--- src/rtl/heatmap_pkg.sv ---
// Shared types and constants for the heatmap colour-buffer reader:
// controller state encoding, RRR_GGG_BB palette and screen geometry.
package heatmap_pkg;

    typedef enum logic [2:0] {
        ST_IDLE,
        ST_KICK,
        ST_WAIT_DONE,
        ST_RD_ISSUE,
        ST_RD_WAIT,
        ST_EMIT,
        ST_NEXT,
        ST_FRAME_END
    } hm_state_e;

    localparam logic [7:0] COLOR_RED    = 8'b111_000_00;
    localparam logic [7:0] COLOR_ORANGE = 8'b111_010_00;
    localparam logic [7:0] COLOR_CYAN   = 8'b011_101_11;
    localparam logic [7:0] COLOR_PURPLE = 8'b111_000_11;

    localparam int unsigned SCREEN_W = 640;
    localparam int unsigned SCREEN_H = 480;

    // Screen coordinate of one pixel inside a node square, truncated to 10 bits.
    function automatic logic [9:0] pix_coord(input logic [9:0] origin,
                                             input logic [9:0] idx,
                                             input logic [9:0] scale,
                                             input logic [2:0] offset);
        return origin + idx * scale + {7'b0, offset};
    endfunction

endpackage

--- src/rtl/heatmap_block_scanner.sv ---
// Raster counter pair (sx, sy) walking one SCALE x SCALE pixel square;
// advances on each accepted pixel and flags the final pixel of the square.
module heatmap_block_scanner #(
    parameter int unsigned SCALE = 4
) (
    input  logic       clk_i,
    input  logic       rst_ni,
    input  logic       clear_i,
    input  logic       adv_i,
    output logic [2:0] sx_o,
    output logic [2:0] sy_o,
    output logic       last_o
);

    localparam logic [2:0] EDGE_LAST = 3'(SCALE - 1);

    logic [2:0] sx_q, sx_d;
    logic [2:0] sy_q, sy_d;

    always_comb begin
        sx_d = sx_q;
        sy_d = sy_q;
        if (clear_i) begin
            sx_d = '0;
            sy_d = '0;
        end else if (adv_i) begin
            if (sx_q == EDGE_LAST) begin
                sx_d = '0;
                sy_d = (sy_q == EDGE_LAST) ? '0 : sy_q + 3'd1;
            end else begin
                sx_d = sx_q + 3'd1;
            end
        end
    end

    always_ff @(posedge clk_i or negedge rst_ni) begin
        if (!rst_ni) begin
            sx_q <= '0;
            sy_q <= '0;
        end else begin
            sx_q <= sx_d;
            sy_q <= sy_d;
        end
    end

    assign sx_o   = sx_q;
    assign sy_o   = sy_q;
    assign last_o = (sx_q == EDGE_LAST) && (sy_q == EDGE_LAST);

endmodule

--- src/rtl/heatmap_buffer_reader.sv ---
// Kicks a writer pass, waits for completion, then reads each node colour
// from the shared RAM and streams it as a SCALE x SCALE pixel square.
module heatmap_buffer_reader
    import heatmap_pkg::*;
#(
    parameter int unsigned NUM_NODES    = 64,
    parameter int unsigned BASE_ADDR    = 0,
    parameter int unsigned RD_LAT       = 2,
    parameter int unsigned SCALE        = 4,
    parameter int unsigned COLUMN       = 31,
    parameter int unsigned X_ORIGIN     = 0,
    parameter int unsigned Y_ORIGIN     = 0,
    parameter logic [15:0] DONE_TIMEOUT = 16'hFFFF
) (
    input  logic        clk_50,
    input  logic        reset,
    input  logic        frame_req,
    output logic        comp_allow,
    input  logic        done_write_sig,
    output logic [7:0]  rd_addr,
    input  logic [7:0]  rd_data,
    output logic [9:0]  pixel_x,
    output logic [9:0]  pixel_y,
    output logic [7:0]  pixel_color,
    output logic        pixel_valid,
    input  logic        pixel_ready,
    output logic        frame_done,
    output logic [15:0] frame_count,
    output logic        timeout_err
);

    localparam logic [7:0] NODE_LAST = 8'(NUM_NODES - 1);
    localparam logic [7:0] LAT_LAST  = 8'(RD_LAT - 1);
    localparam logic [7:0] ADDR_BASE = 8'(BASE_ADDR);

    hm_state_e   state_q, state_d;
    logic [7:0]  node_q, node_d;
    logic [15:0] to_cnt_q, to_cnt_d;
    logic [7:0]  lat_q, lat_d;
    logic [7:0]  color_q, color_d;
    logic [7:0]  rd_addr_q, rd_addr_d;
    logic [15:0] frame_cnt_q, frame_cnt_d;
    logic        err_q, err_d;

    logic        scan_clear, scan_adv, scan_last;
    logic [2:0]  sx, sy;

    heatmap_block_scanner #(
        .SCALE (SCALE)
    ) u_scanner (
        .clk_i   (clk_50),
        .rst_ni  (reset),
        .clear_i (scan_clear),
        .adv_i   (scan_adv),
        .sx_o    (sx),
        .sy_o    (sy),
        .last_o  (scan_last)
    );

    always_comb begin
        state_d     = state_q;
        node_d      = node_q;
        to_cnt_d    = to_cnt_q;
        lat_d       = lat_q;
        color_d     = color_q;
        rd_addr_d   = rd_addr_q;
        frame_cnt_d = frame_cnt_q;
        err_d       = err_q;
        scan_clear  = 1'b0;
        scan_adv    = 1'b0;
        comp_allow  = 1'b0;
        frame_done  = 1'b0;
        pixel_valid = 1'b0;
        pixel_x     = '0;
        pixel_y     = '0;
        pixel_color = '0;

        unique case (state_q)
            ST_IDLE: begin
                if (frame_req) state_d = ST_KICK;
            end
            ST_KICK: begin
                // done_write_sig is not looked at here: the writer clears it on comp_allow
                comp_allow = 1'b1;
                to_cnt_d   = '0;
                state_d    = ST_WAIT_DONE;
            end
            ST_WAIT_DONE: begin
                if (done_write_sig) begin
                    node_d  = '0;
                    state_d = ST_RD_ISSUE;
                end else begin
                    to_cnt_d = to_cnt_q + 16'd1;
                    if (to_cnt_d == DONE_TIMEOUT) begin
                        err_d   = 1'b1;
                        state_d = ST_IDLE;
                    end
                end
            end
            ST_RD_ISSUE: begin
                rd_addr_d = ADDR_BASE + node_q;
                lat_d     = '0;
                state_d   = ST_RD_WAIT;
            end
            ST_RD_WAIT: begin
                if (lat_q == LAT_LAST) begin
                    color_d    = rd_data;
                    scan_clear = 1'b1;
                    state_d    = ST_EMIT;
                end else begin
                    lat_d = lat_q + 8'd1;
                end
            end
            ST_EMIT: begin
                pixel_valid = 1'b1;
                pixel_x     = pix_coord(10'(X_ORIGIN), 10'(COLUMN), 10'(SCALE), sx);
                pixel_y     = pix_coord(10'(Y_ORIGIN), {2'b0, node_q}, 10'(SCALE), sy);
                pixel_color = color_q;
                scan_adv    = pixel_ready;
                if (pixel_ready && scan_last) state_d = ST_NEXT;
            end
            ST_NEXT: begin
                if (node_q == NODE_LAST) begin
                    state_d = ST_FRAME_END;
                end else begin
                    node_d  = node_q + 8'd1;
                    state_d = ST_RD_ISSUE;
                end
            end
            ST_FRAME_END: begin
                frame_done  = 1'b1;
                frame_cnt_d = frame_cnt_q + 16'd1;
                state_d     = ST_IDLE;
            end
            default: state_d = ST_IDLE;
        endcase
    end

    always_ff @(posedge clk_50 or negedge reset) begin
        if (!reset) begin
            state_q     <= ST_IDLE;
            node_q      <= '0;
            to_cnt_q    <= '0;
            lat_q       <= '0;
            color_q     <= '0;
            rd_addr_q   <= ADDR_BASE;
            frame_cnt_q <= '0;
            err_q       <= 1'b0;
        end else begin
            state_q     <= state_d;
            node_q      <= node_d;
            to_cnt_q    <= to_cnt_d;
            lat_q       <= lat_d;
            color_q     <= color_d;
            rd_addr_q   <= rd_addr_d;
            frame_cnt_q <= frame_cnt_d;
            err_q       <= err_d;
        end
    end

    assign rd_addr     = rd_addr_q;
    assign frame_count = frame_cnt_q;
    assign timeout_err = err_q;

endmodule
--- config.mk ---
export PLATFORM = asap7
export DESIGN_NAME = heatmap_buffer_reader
export DESIGN_NICKNAME = d
export VERILOG_FILES = /design/src/rtl/heatmap_pkg.sv /design/src/rtl/heatmap_block_scanner.sv /design/src/rtl/heatmap_buffer_reader.sv
export SDC_FILE = /design/constraint.sdc
export NUM_CORES = 1
export LEC_CHECK = 0
export BUFFER_PORTS_ARGS = -buffer_cell BUFx2_ASAP7_75t_R
export CORE_ASPECT_RATIO = 1.2
export CORE_MARGIN = 1
export CORE_UTILIZATION = 33
export CORNER = WC
export DETAILED_ROUTE_END_ITERATION = 16
export GPL_TIMING_DRIVEN = 0
export HOLD_SLACK_MARGIN = 15.0
export RECOVER_POWER = 100
export SLEW_MARGIN = 25
export SYNTH_ARGS = -nofsm -noshare
export SYNTH_HDL_FRONTEND = slang
export SYNTH_SLANG_ARGS = --single-unit
export TNS_END_PERCENT = 10
--- constraint.sdc ---
# times in ps, capacitances in fF
create_clock -name clk_50 -period 1186 [get_ports clk_50]
set_input_delay 59.3 -clock clk_50 [delete_from_list [all_inputs] [get_ports clk_50]]
set_output_delay 59.3 -clock clk_50 [all_outputs]
set_load 2 [all_outputs]
---- Word-level counts from Yosys, hierarchy flattened ----
Cells that the tools add are included.
word-level totals
  bits in registers ....................... 74
  logic and storage cells ................. 84
operators by class
  add/subtract/negate cells ............... 8
  equality and inequality tests ........... 20
  mux-type cells .......................... 30
  bitwise operators ....................... 1
  reduce and logical (&&, ||, !) cells .... 15
operators by type and width
  operator                                                               number
  8-bit two-way mux                                                      5
  3-bit two-way mux                                                      13
  16-bit by 1-bit adder with 16-bit output, second input constant        2
  16-bit one-hot mux with 2 select lines                                 1
  8-bit one-hot mux with 2 select lines                                  2
  3-bit one-hot mux with 8 select lines                                  1
  8-bit by 1-bit adder with 8-bit output, second input constant          2
  16-bit equality test, second input constant                            1
  16-bit two-way mux                                                     1
  2-bit != test, second input constant                                   7
  3-bit by 2-bit equality test with 1-bit output, second input constant  4
  3-bit equality test, second input constant                             4
  10-bit by 3-bit adder with 10-bit output                               1
  10-bit two-way mux                                                     1
  2-bit nonzero test                                                     5
  7-bit by 3-bit adder with 8-bit output, first input constant           1
  8-bit by 1-bit equality test with 1-bit output, second input constant  1
  8-bit by 6-bit equality test with 1-bit output, second input constant  1
  2-bit AND reduction                                                    4
  3-bit by 1-bit adder with 3-bit output, second input constant          2
  1-bit two-way mux                                                      6
  3-bit AND reduction                                                    2
  4-bit AND reduction                                                    1
  3-bit by 1-bit equality test with 1-bit output, second input constant  1
  4 further kinds                                                        5

---- Logic depth before layout (Yosys ltp) ----
Gate-level depths: netlist of the first run.
  word-level depth ........................ 5
  depth in mapped cells ................... 9

---- Hierarchy ----
Synthesis of the first run repeated with hierarchy kept, for this count alone.
second synthesis, totals
  cells, all modules ...................... 429
  area, all modules ....................... 59.691 um^2
by module, submodules not included
  module                 instances  cells an instance  area each (um^2)  seq. area each (um^2)
  heatmap_buffer_reader  1          398                55.098            25.777
  heatmap_block_scanner  1          31                 4.593             2.274

---- Worst setup path before layout of the first run ----
No wires, ideal clock.
  kind .................................... reg2reg
  start point ............................. reg state_q[1]
  end point ............................... reg frame_cnt_q[15] (netlist: frame_count[15])
  setup time .............................. 38.0 ps
  data arrival time ....................... 523.5 ps
  path slack .............................. 624.6 ps
  cell stages (with the launch flop) ...... 7
  cells stage by stage .................... DFFASRHQNx1 -> OR5x1 -> OR5x1 -> OR3x1 -> OR4x1 -> OR3x1 -> XNOR2x1
between the ends
  word-level cells in the longest chain between the ends .. 1
RTL lines
  what                      RTL line                      source
  start: declaration        heatmap_buffer_reader.sv:36   hm_state_e state_q, state_d;
  start signal: assignment  heatmap_buffer_reader.sv:150  state_q <= state_d;
  3-bit equality test       heatmap_buffer_reader.sv:78   unique case (state_q)
  end signal: assignment    heatmap_buffer_reader.sv:156  frame_cnt_q <= frame_cnt_d;
  end: declaration          heatmap_buffer_reader.sv:42   logic [15:0] frame_cnt_q, frame_cnt_d;
Every way passes these cells.
A chain may end at the register's enable or synchronous reset.

---- Worst setup path in the final report of the first run ----
  start point ............................. reg node_q[0]
  end point ............................... out pixel_y[9]
between the ends
  word-level cells in the longest chain between the ends .. 2
RTL lines
  what                                      RTL line                      source
  start: declaration                        heatmap_buffer_reader.sv:37   logic [7:0] node_q, node_d;
  start signal: assignment                  heatmap_buffer_reader.sv:151  node_q <= node_d;
  10-bit by 3-bit adder with 10-bit output  heatmap_pkg.sv:29             return origin + idx * scale + {7'b0, offset};
  10-bit two-way mux                        heatmap_buffer_reader.sv:78
  end: declaration                          heatmap_buffer_reader.sv:23   output logic [9:0] pixel_y,
Every way passes these cells.

==> results of run 1 <==
==> repair_timing <==
action / in CTS / in global routing
setup buffers: 0 / 0
endpoints found under the hold margin: 28 / 6
hold buffers: 13 / 6
==> logic make-up (layout without fill, tap and decap cells) <==
group | Yosys count | count (layout) | share of synthesized area [%]
simple gates | 167 | 167 | 26.0
flops | 74 | 74 | 47.8
buf+inv | 74 | 177 | 7.10
compound gates | 71 | 71 | 12.7
xor+xnor | 23 | 23 | 6.30
other cells | 2 | 76 | 0.149
==> layout make-up <==
cell class / instances / area [µm²]
Buffer: 32 / 2.33
Clock buffer: 13 / 1.55
Clock inverter: 3 / 0.248
Fill cell: 867 / 101
Inverter: 42 / 1.84
Multi-Input combinational cell: 261 / 26.4
Sequential cell: 74 / 28.1
Tap cell: 106 / 3.09
Tie cell: 76 / 3.32
Timing Repair Buffer: 87 / 6.37
==> state kept, by name, summed over array words and instances (netlist names) <==
| register | count |
|---|---|
| frame_count | 16 |
| u_scanner.sx_o | 3 |
| node_q | 8 |
| rd_addr | 8 |
| state_q | 3 |
| to_cnt_q | 16 |
| color_q | 8 |
| timeout_err | 1 |
| lat_q | 8 |
| u_scanner.sy_o | 3 |
==> path summary, 6_finish.rpt <==
path / startpoint / endpoint / slack (ps) / cells past startpoint
max: node_q[0]$_DFFE_PN0P_ / pixel_y[9] / 523 / 9
min: pixel_ready / u_scanner.sx_o[0]$_DFFE_PN0P_ / 25 / 4
max reg2reg: state_q[1]$_DFFE_PN0P_ / frame_count[15]$_DFFE_PN0P_ / 593 / 6
min reg2reg: timeout_err$_DFFE_PN0P_ / timeout_err$_DFFE_PN0P_ / 82 / 1
max in group asynchronous: reset / color_q[0]$_DFFE_PN0P_ / 1054 / 4
min in group asynchronous: reset / rd_addr[4]$_DFFE_PN0P_ / 57 / 4
==> cells in the mapped netlist <==
library cell / n / area (µm²)
DFFASRHQNx1: 74 / 28.1
INVx1: 42 / 1.84
NOR2x1: 33 / 2.89
BUFx2: 32 / 2.33
OR3x1: 31 / 2.71
NAND2x1: 24 / 2.10
AO21x1: 23 / 2.01
AND3x1: 22 / 1.92
OAI21x1: 21 / 2.45
AND2x2: 19 / 1.66
OA21x2: 16 / 1.63
OR4x1: 16 / 1.63
XNOR2x2: 15 / 2.41
OR2x2: 10 / 0.875
OA211x2: 8 / 0.933
XOR2x2: 7 / 1.12
OR5x1: 6 / 0.700
NOR3x1: 3 / 0.481
AND4x1: 2 / 0.204
AND5x1: 1 / 0.117
AO32x1: 1 / 0.117
AOI211x1: 1 / 0.175
AOI21x1: 1 / 0.117
TIEHIx1: 1 / 0.0437
TIELOx1: 1 / 0.0437
XNOR2x1: 1 / 0.175
==> per-stage QoR <==
| stage | utilization (%) | worst slack, ps | instance area [µm²] | cells |
|---|---|---|---|---|
| 4_1_cts | 42.2 | 519 | 73.3 | 688 |
| 2_1_floorplan | - | 625 | 62.0 | 485 |
| 6_report | 42.1 | 523 | 73.2 | 694 |
| 3_5_place_dp | 40.6 | 592 | 70.6 | 659 |
| 5_1_grt | 42.1 | 496 | 73.2 | 694 |
| 3_3_place_gp | 40.2 | 595 | 69.9 | 657 |
==> power by group through the flow <==
stage	registers, mW	logic (mW)	clock network (mW)
detailed placement	0.0748	0.0849	0
floorplan	0.0733	0.0678	0
global placement	0.0747	0.0836	0
CTS	0.0736	0.0858	0.0408
finish	0.0735	0.0849	0.0400
global route	0.0745	0.0901	0.0426
==> layer usage <==
layer / track usage [%] / vias up / routed length, µm
M2: 13.8 / 2304 / 445
M5: 2.59 / 2 / 50
M3: 11.9 / 182 / 556
M6: 0 / 2 / 0
M1: - / 1622 / -
M7: 0 / - / 0
M4: 2.05 / 51 / 83
==> worst register-to-register path: cells and delay by family (launching register included) <==
family	cells	stage delay [ps]
AND/OR/NAND/NOR	5	421
flip-flops	1	128
XOR/XNOR	1	21
==> cell usage in the layout (no fill, tap or decap), drive strengths merged, types with 10 or more instances in the layout <==
master,n
INV,45
DFFASRHQN,74
NAND2,24
XNOR2,16
AO21,23
AND2,19
OR4,16
OR3,31
OR2,10
BUF,132
AND3,22
OAI21,21
TIEHI,74
OA21,16
NOR2,33
==> flow_summary.toml, run 1 <==
[sta]
fin_crit_sh_pct = 55.9
setup-tns-final_ps = 0
rsz0062_at_grt = "false"
clock_skew_ps = 6.91
setup_viol = 0
hold_viol = 0
min_period_ps = 663
fin_hold_ws_ps = 25.4
relSlewSlack_pct = 36.1
fmax_ghz = 1.51
worst_pin_slew_ps = 205
finalMaxSlewViolations = 0

[logic_synthesis]
syn_inst = 411
synth_area_um2 = 58.7
avgSynthCellArea_um2 = 0.143
synth_seq_cells = 74
ys_types = 26
yosysWarnings = 1
ys_seq_area_share_pct = 47.8

[route]
firstDrtPassIters = 3
wl_per_cell_um = 1.64
ant_nets = 0
routed_wl_um = 1140
vias = 4163
drt-vias-per-instance = 6.00
drt_iter0_drc = 99
route.detailed.drc = 0

[setup_path]
cp_cell_sequence = "BUFx2, OR3x1, BUFx2, OR3x1, OR2x2, OR3x1, XNOR2x2, AND2x2, BUFx2"
cp_num_buf_inv = 3
critPathKind = "flop to output pin"
critPathCaptureType = "output pin"
critical_path.slowest_cell = "DFFASRHQNx1"
cp_slowest_stage_delay_ps = 90
worst_ep_required_time_ps = 1127
cp_data_arrival_time_ps = 604
startpoint_type = "flop"
cp_top_family = "simple AND/OR/NAND/NOR gates"
critPathMaxFanout = 9

[floorplanning]
die-area_um2 = 236
die_y_um = 16.6
core.rowCount = 53
initial_core_util_pct = 33.8
pin_count = 69
core_area_um2 = 174
die_x_um = 14.2

[placement]
gp_congestion = 0.568
hpwl_um = 842
numPortBuffers = 66

[pwr]
seqPwrFrac_pct = 37.1
ir_drop_uv = 665
p_int_mw = 0.122
pwr-share-clk_pct = 20.2
combPwrFrac_pct = 42.8
p_switching_mw = 0.0757
p_per_area_nw_per_um2 = 2710
total_power_mw = 0.198
p_sw_share_pct = 38.2
p_leak_nw = 789

[global_routing]
grt-ovfl-total = 0
grt_pass1_wl_um = 1880
grt.total_usage_pct = 6.15
grt_pass1_vias = 4067
grt_max_degree = 30

[clock_tree]
clkLatencyLatePin_ps = 94
cts_sinks = 74
cts_max_level = 3
postCtsResizedCells = 0
cts_buffers = 9
clockBufferDepth = 2
clk_pin_slew_ps = 38
cts_tree = "done"
cts-root-buf = "BUFx4"

[finish]
fin_nets = 596
layout-drive-gt1-share_pct = 35.7
n_antenna_cell = 0
synthToLayoutAreaGrowth_pct = 24.7

[run_status]
outcome = "complete, no violations"

[min_path]
hold_path_class = "primary input to flop"

[job]
maxCapViolations = 0
Power figures use the tool's default switching activity.
==> run 2: changes to the inputs <==
==> constraint.sdc (replaced) <==
# times in ps, capacitances in fF
create_clock -name clk_50 -period 640 [get_ports clk_50]
set_input_delay 32 -clock clk_50 [delete_from_list [all_inputs] [get_ports clk_50]]
set_output_delay 32 -clock clk_50 [all_outputs]
set_load 2 [all_outputs]
==> run 2 against run 1 <==
Effect of this change: sequential power increased by 85%; critical endpoint unchanged; first-iteration DRC count is 2.0% lower; largest cell class unchanged; final cell count increased by 1.6%; global-route usage rose by 0.095 points; clock power up 85%; routed wire length rose by 1.5%; worst setup slack lost 500 ps.
==> flow_summary.toml, run 2 (synthesis gave the netlist of run 1 again) <==
[floorplanning]
die-area_um2 = 236
core.rowCount = 53
die_y_um = 16.6
core_area_um2 = 174
initial_core_util_pct = 33.8
pin_count = 69
die_x_um = 14.2

[clock_tree]
cts_max_level = 3
clkLatencyLatePin_ps = 94
cts_tree = "done"
cts_sinks = 74
clockBufferDepth = 2
clk_pin_slew_ps = 37
cts_buffers = 9
cts-root-buf = "BUFx4"

[sta]
fmax_ghz = 1.63
min_period_ps = 615
finalMaxSlewViolations = 0
clock_skew_ps = 6.80
fin_crit_sh_pct = 96.1
fin_hold_ws_ps = 22.3
setup_viol = 0
worst_pin_slew_ps = 203
setup-tns-final_ps = 0
relSlewSlack_pct = 36.7
hold_viol = 0
rsz0062_at_grt = "false"

[pwr]
p_per_area_nw_per_um2 = 5000
p_leak_nw = 803
total_power_mw = 0.371
ir_drop_uv = 1240

[placement]
gp_congestion = 0.568
hpwl_um = 842
dp_cells = 659
numPortBuffers = 66

[route]
wl_m2_um = 442
routed_wl_um = 1150
top_layer = "M5"
wl_m3_um = 572
drt_iter0_drc = 97
ant_nets = 0
firstDrtPassIters = 4
wl_m4_um = 91
wl_per_cell_um = 1.64
vias = 4215
drt-vias-per-instance = 5.98
route.detailed.drc = 0

[setup_path]
r2r_cells = 6
critPathCaptureType = "output pin"
startpoint_type = "flop"
worst_ep_required_time_ps = 608
critical_path.slowest_cell = "DFFASRHQNx1"
crit_path_frequent_cell = "OR3x1"
cp_slowest_stage_delay_ps = 91
critPathKind = "flop to output pin"
cp_data_arrival_time_ps = 583
critPathMaxFanout = 9
cp_cell_sequence = "BUFx3, OR3x1, BUFx2, OR3x1, OR2x2, OR3x1, XNOR2x2, AND2x2, BUFx2"

[finish]
final_util_pct = 42.6
synthToLayoutAreaGrowth_pct = 26.1
fin_nets = 607
mostFrequentLayoutCells = "BUFx2 (128), DFFASRHQNx1 (74), TIEHIx1 (74), INVx1 (41), NOR2x1 (33)"
nFillCells = 864
stdcell_count = 705
layout-drive-gt1-share_pct = 37.1
n_antenna_cell = 0
layout_commonest_cell = "BUFx2"

[job]
maxCapViolations = 0

[min_path]
hold_path_class = "primary input to flop"
hold_path_depth = 4

[run_status]
outcome = "complete, no violations"

[global_routing]
grt_pass1_wl_um = 1910
grt.total_usage_pct = 6.24
grt_max_degree = 30
grt_pass1_vias = 4132
grt-ovfl-total = 0
## run 2: metrics by stage
step                worst slack, ps  area (µm²)
global placement               49.1        69.9
global route                  0.380        74.1
finish                         25.3        74.1
floorplan                      78.6        62.0
detailed placement             45.8        70.6
CTS                           0.162        74.1
## run 2: metal layers
metal | GRT usage (%) | vias up
M1 | - | 1644
M2 | 13.9 | 2316
M3 | 12.3 | 202
M4 | 2.08 | 53
M5 | 2.41 | 0
M6 | 0 | 0
M7 | 0 | -
## run 2: final cells by class
cell class	instances	area (µm²)	share of cell area [%]
plain buffers	32	2.36	3.19
clock buffers	13	1.55	2.09
clock inverters	3	0.248	0.335
inverters	42	1.85	2.50
multi-input cells	261	26.4	35.7
flip-flops and latches	74	28.1	37.9
well taps	106	3.09	4.17
tie cells	76	3.32	4.49
repair buffers	98	7.17	9.68
## run 2: worst paths after layout
kind | startpoint | to | slack, ps
max in group asynchronous | reset | color_q[6]$_DFFE_PN0P_ | 418
max reg2reg | state_q[1]$_DFFE_PN0P_ | frame_count[15]$_DFFE_PN0P_ | 48
min | rd_data[2] | color_q[2]$_DFFE_PN0P_ | 22
min in group asynchronous | reset | rd_addr[4]$_DFFE_PN0P_ | 53
min reg2reg | timeout_err$_DFFE_PN0P_ | timeout_err$_DFFE_PN0P_ | 82
max | node_q[0]$_DFFE_PN0P_ | pixel_y[9] | 25
## run 2: critical path, delay by kind of cell, from the launching register on
kind / cells / cell delay (ps)
simple gates: 5 / 228
buf+inv: 3 / 122
flops: 1 / 91
xor+xnor: 1 / 46
## run 2: power breakdown
part / switching [mW] / internal [mW]
registers: 0.0198 / 0.116
clock network: 0.0380 / 0.0360
logic: 0.0833 / 0.0766
## run 2: timing repair
action	in CTS	in global routing
endpoints found under the setup margin	0	2
setup buffers	0	2
resized for setup	0	3
hold endpoints to repair	83	4
hold buffers	24	4
==> run 3: changes to the inputs <==
--- a/config.mk
+++ b/config.mk
@@ -10,6 +10,7 @@
 export CORE_MARGIN = 1
 export CORE_UTILIZATION = 33
 export CORNER = WC
+export CTS_BUF_LIST = BUFx8_ASAP7_75t_R
 export DETAILED_ROUTE_END_ITERATION = 16
 export GPL_TIMING_DRIVEN = 0
 export HOLD_SLACK_MARGIN = 15.0
==> run 3 against run 2 <==
Effect of this change: final cell count down 1.6%; largest cell class unchanged; cell area down 0.49%; utilization down 0.21 points; register-to-register slack about the same; critical path type unchanged; combinational power down 2%; hold slack worse by 4.9 ps; sequential power about the same; flip-flop and latch count unchanged; clock power up 18%.
==> flow_summary.toml, run 3 (synthesis gave the netlist of run 1 again) <==
[setup_path]
cp_data_arrival_time_ps = 582
critPathMaxFanout = 9
r2r_slack_ps = 50
startpoint_type = "flop"
worst_ep_required_time_ps = 608
critPathCaptureType = "output pin"
critPathKind = "flop to output pin"

[floorplanning]
die_y_um = 16.6
initial_core_util_pct = 33.8
pin_count = 69
die_x_um = 14.2
core_area_um2 = 174
die-area_um2 = 236
core.rowCount = 53

[global_routing]
grt_pass1_wl_um = 1900
grt.total_usage_pct = 6.20
grt_max_degree = 30
grt_pass1_vias = 4073
grt-ovfl-total = 0

[finish]
synthToLayoutAreaGrowth_pct = 25.5
n_antenna_cell = 0
final-seq-area_um2 = 28.1
fin_nets = 596
layout_commonest_cell = "BUFx2"
multiInputGateArea_um2 = 26.4
nFillCells = 868
layout-drive-gt1-share_pct = 35.5
fin_area_um2 = 73.7
mostFrequentLayoutCells = "BUFx2 (118), DFFASRHQNx1 (74), TIEHIx1 (74), INVx1 (43), NOR2x1 (33)"

[clock_tree]
clockBufferDepth = 2
cts_max_level = 3
clkLatencyLatePin_ps = 77
cts_buffers = 9
postCtsResizedCells = 0
cts_sinks = 74
cts-root-buf = "BUFx8"
clk_pin_slew_ps = 24
cts_tree = "done"

[run_status]
outcome = "complete, no violations"

[route]
wl_per_cell_um = 1.64
firstDrtPassIters = 4
drt-vias-per-instance = 6.03
ant_nets = 0
drt_iter0_drc = 102
routed_wl_um = 1140
vias = 4184
route.detailed.drc = 0

[pwr]
p_per_area_nw_per_um2 = 5160
p_leak_nw = 800
total_power_mw = 0.380
ir_drop_uv = 1190

[sta]
clock_skew_ps = 4.35
finalWorstSetupSlack_ps = 26.0
worst_pin_slew_ps = 206
fmax_ghz = 1.63
hold_viol = 0
finalMaxSlewViolations = 0
setup_viol = 0
min_period_ps = 614
fin_crit_sh_pct = 95.9
rsz0062_at_grt = "false"
setup-tns-final_ps = 0
relSlewSlack_pct = 35.8

[placement]
gp_congestion = 0.568
hpwl_um = 842
place_area_um2 = 70.6
place_ws_ps = 45.8
numPortBuffers = 66

[job]
maxCapViolations = 0

[min_path]
hold_path_class = "primary input to flop"
==> run 3: cell types whose count changed in the layout (fill, tap and decap cells not counted) <==
cell	delta
BUFx4	-9
BUFx2	-10
INVx1	+2
BUFx10	-1
BUFx3	-2
BUFx8	+9
==> run 3: power breakdown <==
| part | switching (mW) | leakage [nW] | total, mW | internal (mW) |
|---|---|---|---|---|
| registers | 0.0197 | 150 | 0.137 | 0.117 |
| logic | 0.0824 | 609 | 0.157 | 0.0737 |
| clock network | 0.0393 | 41.3 | 0.0871 | 0.0477 |
| total | 0.142 | 800 | 0.380 | 0.238 |
==> run 3: final timing paths <==
check | startpoint | endpoint | depth (start not counted)
worst max-delay path | node_q[0]$_DFFE_PN0P_ | pixel_y[9] | 9
worst min-delay path | pixel_ready | u_scanner.sx_o[0]$_DFFE_PN0P_ | 4
worst max register to register | state_q[1]$_DFFE_PN0P_ | frame_count[15]$_DFFE_PN0P_ | 6
worst min register to register | timeout_err$_DFFE_PN0P_ | timeout_err$_DFFE_PN0P_ | 1
max in group asynchronous | reset | color_q[0]$_DFFE_PN0P_ | 4
min in group asynchronous | reset | rd_addr[4]$_DFFE_PN0P_ | 4
==> run 3: worst max-delay path, stage by stage (launching register included) <==
cell and delay (ps):
DFFASRHQNx1 85, BUFx2 55, OR3x1 49, BUFx2 44, OR3x1 64, OR2x2 48, OR3x1 52, XNOR2x2 46
AND2x2 28, BUFx2 31
==> run 3: repair_timing <==
action,CTS,global route
setup buffers,0,0
endpoints found under the hold margin,33,0
hold buffers,19,0
==> run 3: routing by layer <==
metal  vias up  global-route usage, %  wire [µm]
M1        1622                      -          -
M2        2317                   13.8        443
M3         186                   12.1        568
M4          55                   2.08         82
M5           2                   2.48         47
M6           2                      0          0
M7           -                      0          0
==> run 3: cell type report <==
class / instances / area share [%]
Tie cell: 76 / 4.51
Clock inverter: 5 / 0.475
Sequential cell: 74 / 38.1
Tap cell: 106 / 4.19
Timing Repair Buffer: 87 / 8.64
Clock buffer: 11 / 2.61
Multi-Input combinational cell: 261 / 35.9
Inverter: 42 / 2.49
Buffer: 32 / 3.16
==> run 3: stage by stage <==
stage	hold slack (ps)	util, %	std cells
after global routing	19.1	42.4	694
final	17.4	42.4	694
after detailed placement	45.9	40.6	659
after floorplan	3.75	-	485
after CTS	15.1	42.7	694
after global placement	68.7	40.2	657
